File: src/rtl/anim_sequencer.sv
// anim_sequencer
//   Frame-animation controller for a 5x7 LED matrix. Captures up to DEPTH
//   35-bit frames from the picture editor into an internal frame store and
//   plays them back in a loop, showing each frame for DWELL cycles. It also
//   owns the row/column scan of the matrix.
//
// Ports
//   CLOCK_50   in   system clock
//   rst        in   asynchronous, active-high reset
//   en         in   block enable; when low the matrix is blanked and commands are ignored
//   frame_in   in   editor frame, bit r*7+c = row r, column c, 1 = lit
//   store      in   pulse: append frame_in to the store
//   clear      in   pulse: empty the store (contents are kept, count drops to 0)
//   play       in   pulse: toggle between play and stop
//   row        out  one-hot row select, active-high (registered)
//   column     out  column data for the selected row, active-high (registered)
//   frame_idx  out  index of the frame currently displayed
//   count      out  number of frames stored
//   playing    out  high while in the PLAY state
module anim_sequencer #(
  parameter int DEPTH    = 8,           // power of two, 2..16
  parameter int DWELL    = 25_000_000,  // cycles each frame is shown while playing
  parameter int SCAN_DIV = 50_000,      // cycles each row stays selected
  localparam int IDX_W   = $clog2(DEPTH),
  localparam int CNT_W   = IDX_W + 1
) (
  input  logic             CLOCK_50,
  input  logic             rst,
  input  logic             en,
  input  logic [34:0]      frame_in,
  input  logic             store,
  input  logic             clear,
  input  logic             play,
  output logic [4:0]       row,
  output logic [6:0]       column,
  output logic [IDX_W-1:0] frame_idx,
  output logic [CNT_W-1:0] count,
  output logic             playing
);

  localparam int DW_W = (DWELL > 1) ? $clog2(DWELL) : 1;
  localparam int SC_W = (SCAN_DIV > 1) ? $clog2(SCAN_DIV) : 1;

  localparam logic [DW_W-1:0]  DWELL_LAST = DW_W'(DWELL - 1);
  localparam logic [SC_W-1:0]  SCAN_LAST  = SC_W'(SCAN_DIV - 1);
  localparam logic [CNT_W-1:0] DEPTH_C    = CNT_W'(DEPTH);

  typedef enum logic [1:0] {
    S_EMPTY,
    S_STOP,
    S_PLAY
  } state_e;

  state_e           state_q,     state_d;
  logic [CNT_W-1:0] count_q,     count_d;
  logic [IDX_W-1:0] frame_idx_q, frame_idx_d;
  logic [DW_W-1:0]  dwell_q,     dwell_d;
  logic [SC_W-1:0]  scan_q,      scan_d;
  logic [2:0]       row_sel_q,   row_sel_d;
  logic [4:0]       row_q,       row_d;
  logic [6:0]       column_q,    column_d;
  logic             playing_q,   playing_d;

  logic [34:0]      frame_mem_q [DEPTH];
  logic             wr_en;
  logic [IDX_W-1:0] wr_addr;
  logic [34:0]      disp;

  // Live editor frame while nothing is stored, otherwise the selected stored frame.
  assign disp = (state_q == S_EMPTY) ? frame_in : frame_mem_q[frame_idx_q];

  always_comb begin
    // NOTE: every signal written here gets a default first so no latch is inferred;
    // blocking assignments are correct in combinational logic.
    state_d     = state_q;
    count_d     = count_q;
    frame_idx_d = frame_idx_q;
    dwell_d     = '0;
    scan_d      = '0;
    row_sel_d   = '0;
    row_d       = '0;
    column_d    = '0;
    wr_en       = 1'b0;
    wr_addr     = count_q[IDX_W-1:0];

    if (en) begin
      // Row scan: each row held SCAN_DIV cycles, rows 0..4 in turn.
      if (scan_q == SCAN_LAST) begin
        scan_d    = '0;
        row_sel_d = (row_sel_q == 3'd4) ? 3'd0 : row_sel_q + 3'd1;
      end else begin
        scan_d    = scan_q + SC_W'(1);
        row_sel_d = row_sel_q;
      end
      row_d    = 5'b00001 << row_sel_q;
      column_d = disp[row_sel_q*7 +: 7];

      // Dwell timer only runs while playing; it wraps the frame index at count-1.
      if (state_q == S_PLAY) begin
        if (dwell_q == DWELL_LAST) begin
          dwell_d     = '0;
          frame_idx_d = ({1'b0, frame_idx_q} == count_q - CNT_W'(1)) ? '0
                                                                     : frame_idx_q + IDX_W'(1);
        end else begin
          dwell_d = dwell_q + DW_W'(1);
        end
      end

      // Commands: clear > store > play. An asserted store masks play even
      // when the store itself is refused (PLAY or full).
      if (clear) begin
        count_d     = '0;
        frame_idx_d = '0;
        state_d     = S_EMPTY;
        dwell_d     = '0;
      end else if (store) begin
        if (state_q != S_PLAY && count_q != DEPTH_C) begin
          wr_en       = 1'b1;
          count_d     = count_q + CNT_W'(1);
          frame_idx_d = count_q[IDX_W-1:0];
          state_d     = S_STOP;
        end
      end else if (play) begin
        case (state_q)
          S_STOP: begin
            state_d = S_PLAY;
            dwell_d = '0;
          end
          S_PLAY: begin
            state_d     = S_STOP;
            frame_idx_d = frame_idx_q;
            dwell_d     = '0;
          end
          default: ;
        endcase
      end
    end

    playing_d = (state_d == S_PLAY);
  end

  // NOTE: sequential state uses non-blocking assignments so every flop samples
  // the pre-edge value of its inputs.
  always_ff @(posedge CLOCK_50 or posedge rst) begin
    if (rst) begin
      state_q     <= S_EMPTY;
      count_q     <= '0;
      frame_idx_q <= '0;
      dwell_q     <= '0;
      scan_q      <= '0;
      row_sel_q   <= '0;
      row_q       <= '0;
      column_q    <= '0;
      playing_q   <= 1'b0;
    end else begin
      state_q     <= state_d;
      count_q     <= count_d;
      frame_idx_q <= frame_idx_d;
      dwell_q     <= dwell_d;
      scan_q      <= scan_d;
      row_sel_q   <= row_sel_d;
      row_q       <= row_d;
      column_q    <= column_d;
      playing_q   <= playing_d;
    end
  end

  // NOTE: the frame store is reset because reset must leave every entry at 0;
  // with DEPTH <= 16 it is built from flops, so the reset costs nothing special.
  always_ff @(posedge CLOCK_50 or posedge rst) begin
    if (rst) begin
      for (int i = 0; i < DEPTH; i++) frame_mem_q[i] <= '0;
    end else if (wr_en) begin
      frame_mem_q[wr_addr] <= frame_in;
    end
  end

  assign row       = row_q;
  assign column    = column_q;
  assign frame_idx = frame_idx_q;
  assign count     = count_q;
  assign playing   = playing_q;

endmodule
File: config.mk
export PLATFORM = ihp-sg13g2
export DESIGN_NAME = anim_sequencer
export DESIGN_NICKNAME = d
export VERILOG_FILES = /design/src/rtl/anim_sequencer.sv
export SDC_FILE = /design/constraint.sdc
export NUM_CORES = 1
export LEC_CHECK = 0
export BUFFER_PORTS_ARGS = -buffer_cell sg13g2_buf_2
export CAP_MARGIN = 20
export CORE_ASPECT_RATIO = 1.25
export CORE_MARGIN = 24
export CORE_UTILIZATION = 39
export DETAILED_ROUTE_END_ITERATION = 12
export GPL_TIMING_DRIVEN = 0
export SYNTH_ARGS = -nofsm -noshare
export SYNTH_HDL_FRONTEND = slang
export SYNTH_SLANG_ARGS = --single-unit
File: constraint.sdc
create_clock -name CLOCK_50 -period 12.66 [get_ports CLOCK_50]
set_input_delay 2.532 -clock CLOCK_50 [delete_from_list [all_inputs] [get_ports CLOCK_50]]
set_output_delay 2.532 -clock CLOCK_50 [all_outputs]
set_load 0.005 [all_outputs]
==> metrics.txt <==
worst hold slack 0.3009 ns; Hold Path Class flop to flop; Least-Margin Pin Slew 0.5869 ns; final wirelength 69750 microns; max-fanout violation count 0; pwr dens 100.8 mW/mm^2; Crit path top cell by count buf_1; Yosys top cell area share 0.5554; Layout Nets 1609; Diodes inserted 0; CTS tree done; CP required 12.82 ns; dpl hpwl 52250 microns; Metal3 wire length 31600 microns; number of I/O pins 61; critical-path cell list buf_8 > buf_1 > inv_4 > buf_1 > nor2_2 > nand2_1 > nor3_1 > buf_2 > buf_1 > buf_4 > buf_1 > mux2_1; outcome finished, final reports clean; clock sink count 346; DIE AREA 0.1076 sq mm; top post-synthesis cells by area dfrbpq_1 (56%), mux2_1 (19%), mux4_1 (5.2%), o21ai_1 (1.8%), buf_8 (1.6%); Max Cap Viol 0; # setup viols final 0; period utilization 0.3570; setup total negative slack 0 ns; Worst IR Drop VDD 0.002475 V; Post-Place Worst Slack 7.867 ns; CP Class input pin to flop; setup ws final 8.141 ns; die width 298.2 microns; CP peak stage delay 0.31 ns; Tmin final 4.519 ns; FP Rows 82; Yosys warnings 1; commonest non-fill, non-tap cell in the layout dfrbpq_1; Mapped Area 0.03052 sq mm; critical path arrival 4.68 ns; 1st-iter DRT viols 682; first-pass GRT wire length 100700 microns; Die Ht 360.8 microns; Worst Skew 0.007016 ns; Routability Congestion 0.4920; fin area 0.03459 sq mm; leakage power 2943 nW; clk root buf buf_16; Crit. End Element flop; Total GRT Usage 0.08389; initial core utilization 0.3937; max_slew headroom 0.7659; Routed Antenna Nets 0; Slew Viols, Final 0; vias 11560; placed cell count 1513; vias in the first global route 12250; type of origin of the critical path input pin; Util after Layout 0.4463; Synth cell types 40; Avg Inst Size Synth 23.12 sq um; postcts setup bufs 0; tap cell count 0; share of layout cells above drive strength 1 0.1101; CTS Buf Count 53; commonest non-fill, non-tap cells in the layout dfrbpq_1 (346), mux2_1 (318), buf_1 (230), nor2_1 (65), o21ai_1 (62); Synth area leader dfrbpq_1; core area 0.07751 sq mm; Cells after Synth 1320; Seq cells post-synth 346; CTS H-tree depth 3; hold buffer count at CTS 0; unrepaired setup endpoints after global routing no; clock latency on the worst-skew pair 0.28 ns; Layout Cells excl Fill 1571; DR WL/cell 44.40 microns; Post-DP Area 0.03196 sq mm; Port Buf Inserts 23; post-CTS sizing 0; Worst-path clk slew 0.02 ns; antenna violations before repair 0; largest fanout on the critical path 8; Max Fclk 221.3 MHz; Metal4 routed WL 4190 microns; grt total ovfl 0; largest net degree at the start of global routing 9; final hold vios 0; CTS max path bufs 3; vias per std cell 7.360; drt pass-1 iters 5; Metal2 WL 33540 microns; sequential cell area fraction in the yosys report 0.5554; Crit-path slowest cell buf_1; post-synthesis net count 1361; Residual DRC 0; Area Overhead vs Synth 13.35%; power after layout 3.485 mW; Synth Flop Type dfrbpq_1
## area by class of cell
class / count / area (sq um)
inverter: 16 / 92.53
multi-input combinational: 824 / 11920
fill: 4283 / 42920
buffer: 134 / 1553
clock buffer: 58 / 2631
timing repair buffer: 193 / 1442
sequential: 346 / 16950
## sequential cells by signal, summed over array words and instances (netlist names)
name and cells:
frame_mem_q 280, dwell_q 25, scan_q 16, column 7, row 5, count 4
frame_idx 3, row_sel_q 3, state_q 2, playing 1
## cells in the mapped netlist (8+ instances only)
| library cell | instances |
|---|---|
| a21oi_1 | 28 |
| nand3_1 | 19 |
| a221oi_1 | 15 |
| a22oi_1 | 24 |
| nor2_1 | 65 |
| nand2_1 | 46 |
| buf_4 | 26 |
| dfrbpq_1 | 346 |
| and2_1 | 13 |
| inv_1 | 15 |
| nor2b_1 | 27 |
| nand2b_1 | 33 |
| nor3_1 | 24 |
| o21ai_1 | 62 |
| xnor2_1 | 15 |
| nand4_1 | 17 |
| xor2_1 | 26 |
| buf_2 | 27 |
| or2_1 | 8 |
| mux4_1 | 42 |
| mux2_1 | 318 |
| a21o_1 | 9 |
| buf_1 | 60 |
| buf_8 | 21 |
## per-layer routing
layer | share of wire | track usage
Metal3 | 0.45 | 0.1347
Metal4 | 0.060 | 0.008090
Metal2 | 0.48 | 0.1982
Metal5 | 0.0060 | 0.001115
## worst max-delay path: cells and delay by family
family / cells / cell delay, ns
and+or+nand+nor: 3 / 0.43
muxes: 1 / 0.24
buffers and inverters: 8 / 1.47
## final timing paths
| kind | start | to | slack [ns] | depth (start not counted) |
|---|---|---|---|---|
| min in group asynchronous | rst | frame_mem_q[96] | 2.87 | 4 |
| setup reg to reg | frame_idx[0] | column[3] | 9.63 | 11 |
| max in group asynchronous | rst | count[1] | 8.85 | 7 |
| setup / recovery | en | frame_mem_q[141] | 8.14 | 12 |
| hold / removal | scan_q[0] | scan_q[0] | 0.30 | 1 |
| hold reg to reg | scan_q[0] | scan_q[0] | 0.30 | 1 |
## cell families after synthesis
family,share of synthesized area
buf+inv,0.05392
flops,0.5554
compound gates,0.04712
simple gates,0.08258
xor+xnor,0.01950
mux,0.2415
## report_power, final
part	total (mW)	switching, mW	internal (mW)
sequential	1.88	0.0773	1.80
clock	1.00	0.335	0.665
combinational	0.602	0.252	0.350
(Power assumes the default switching activity.)
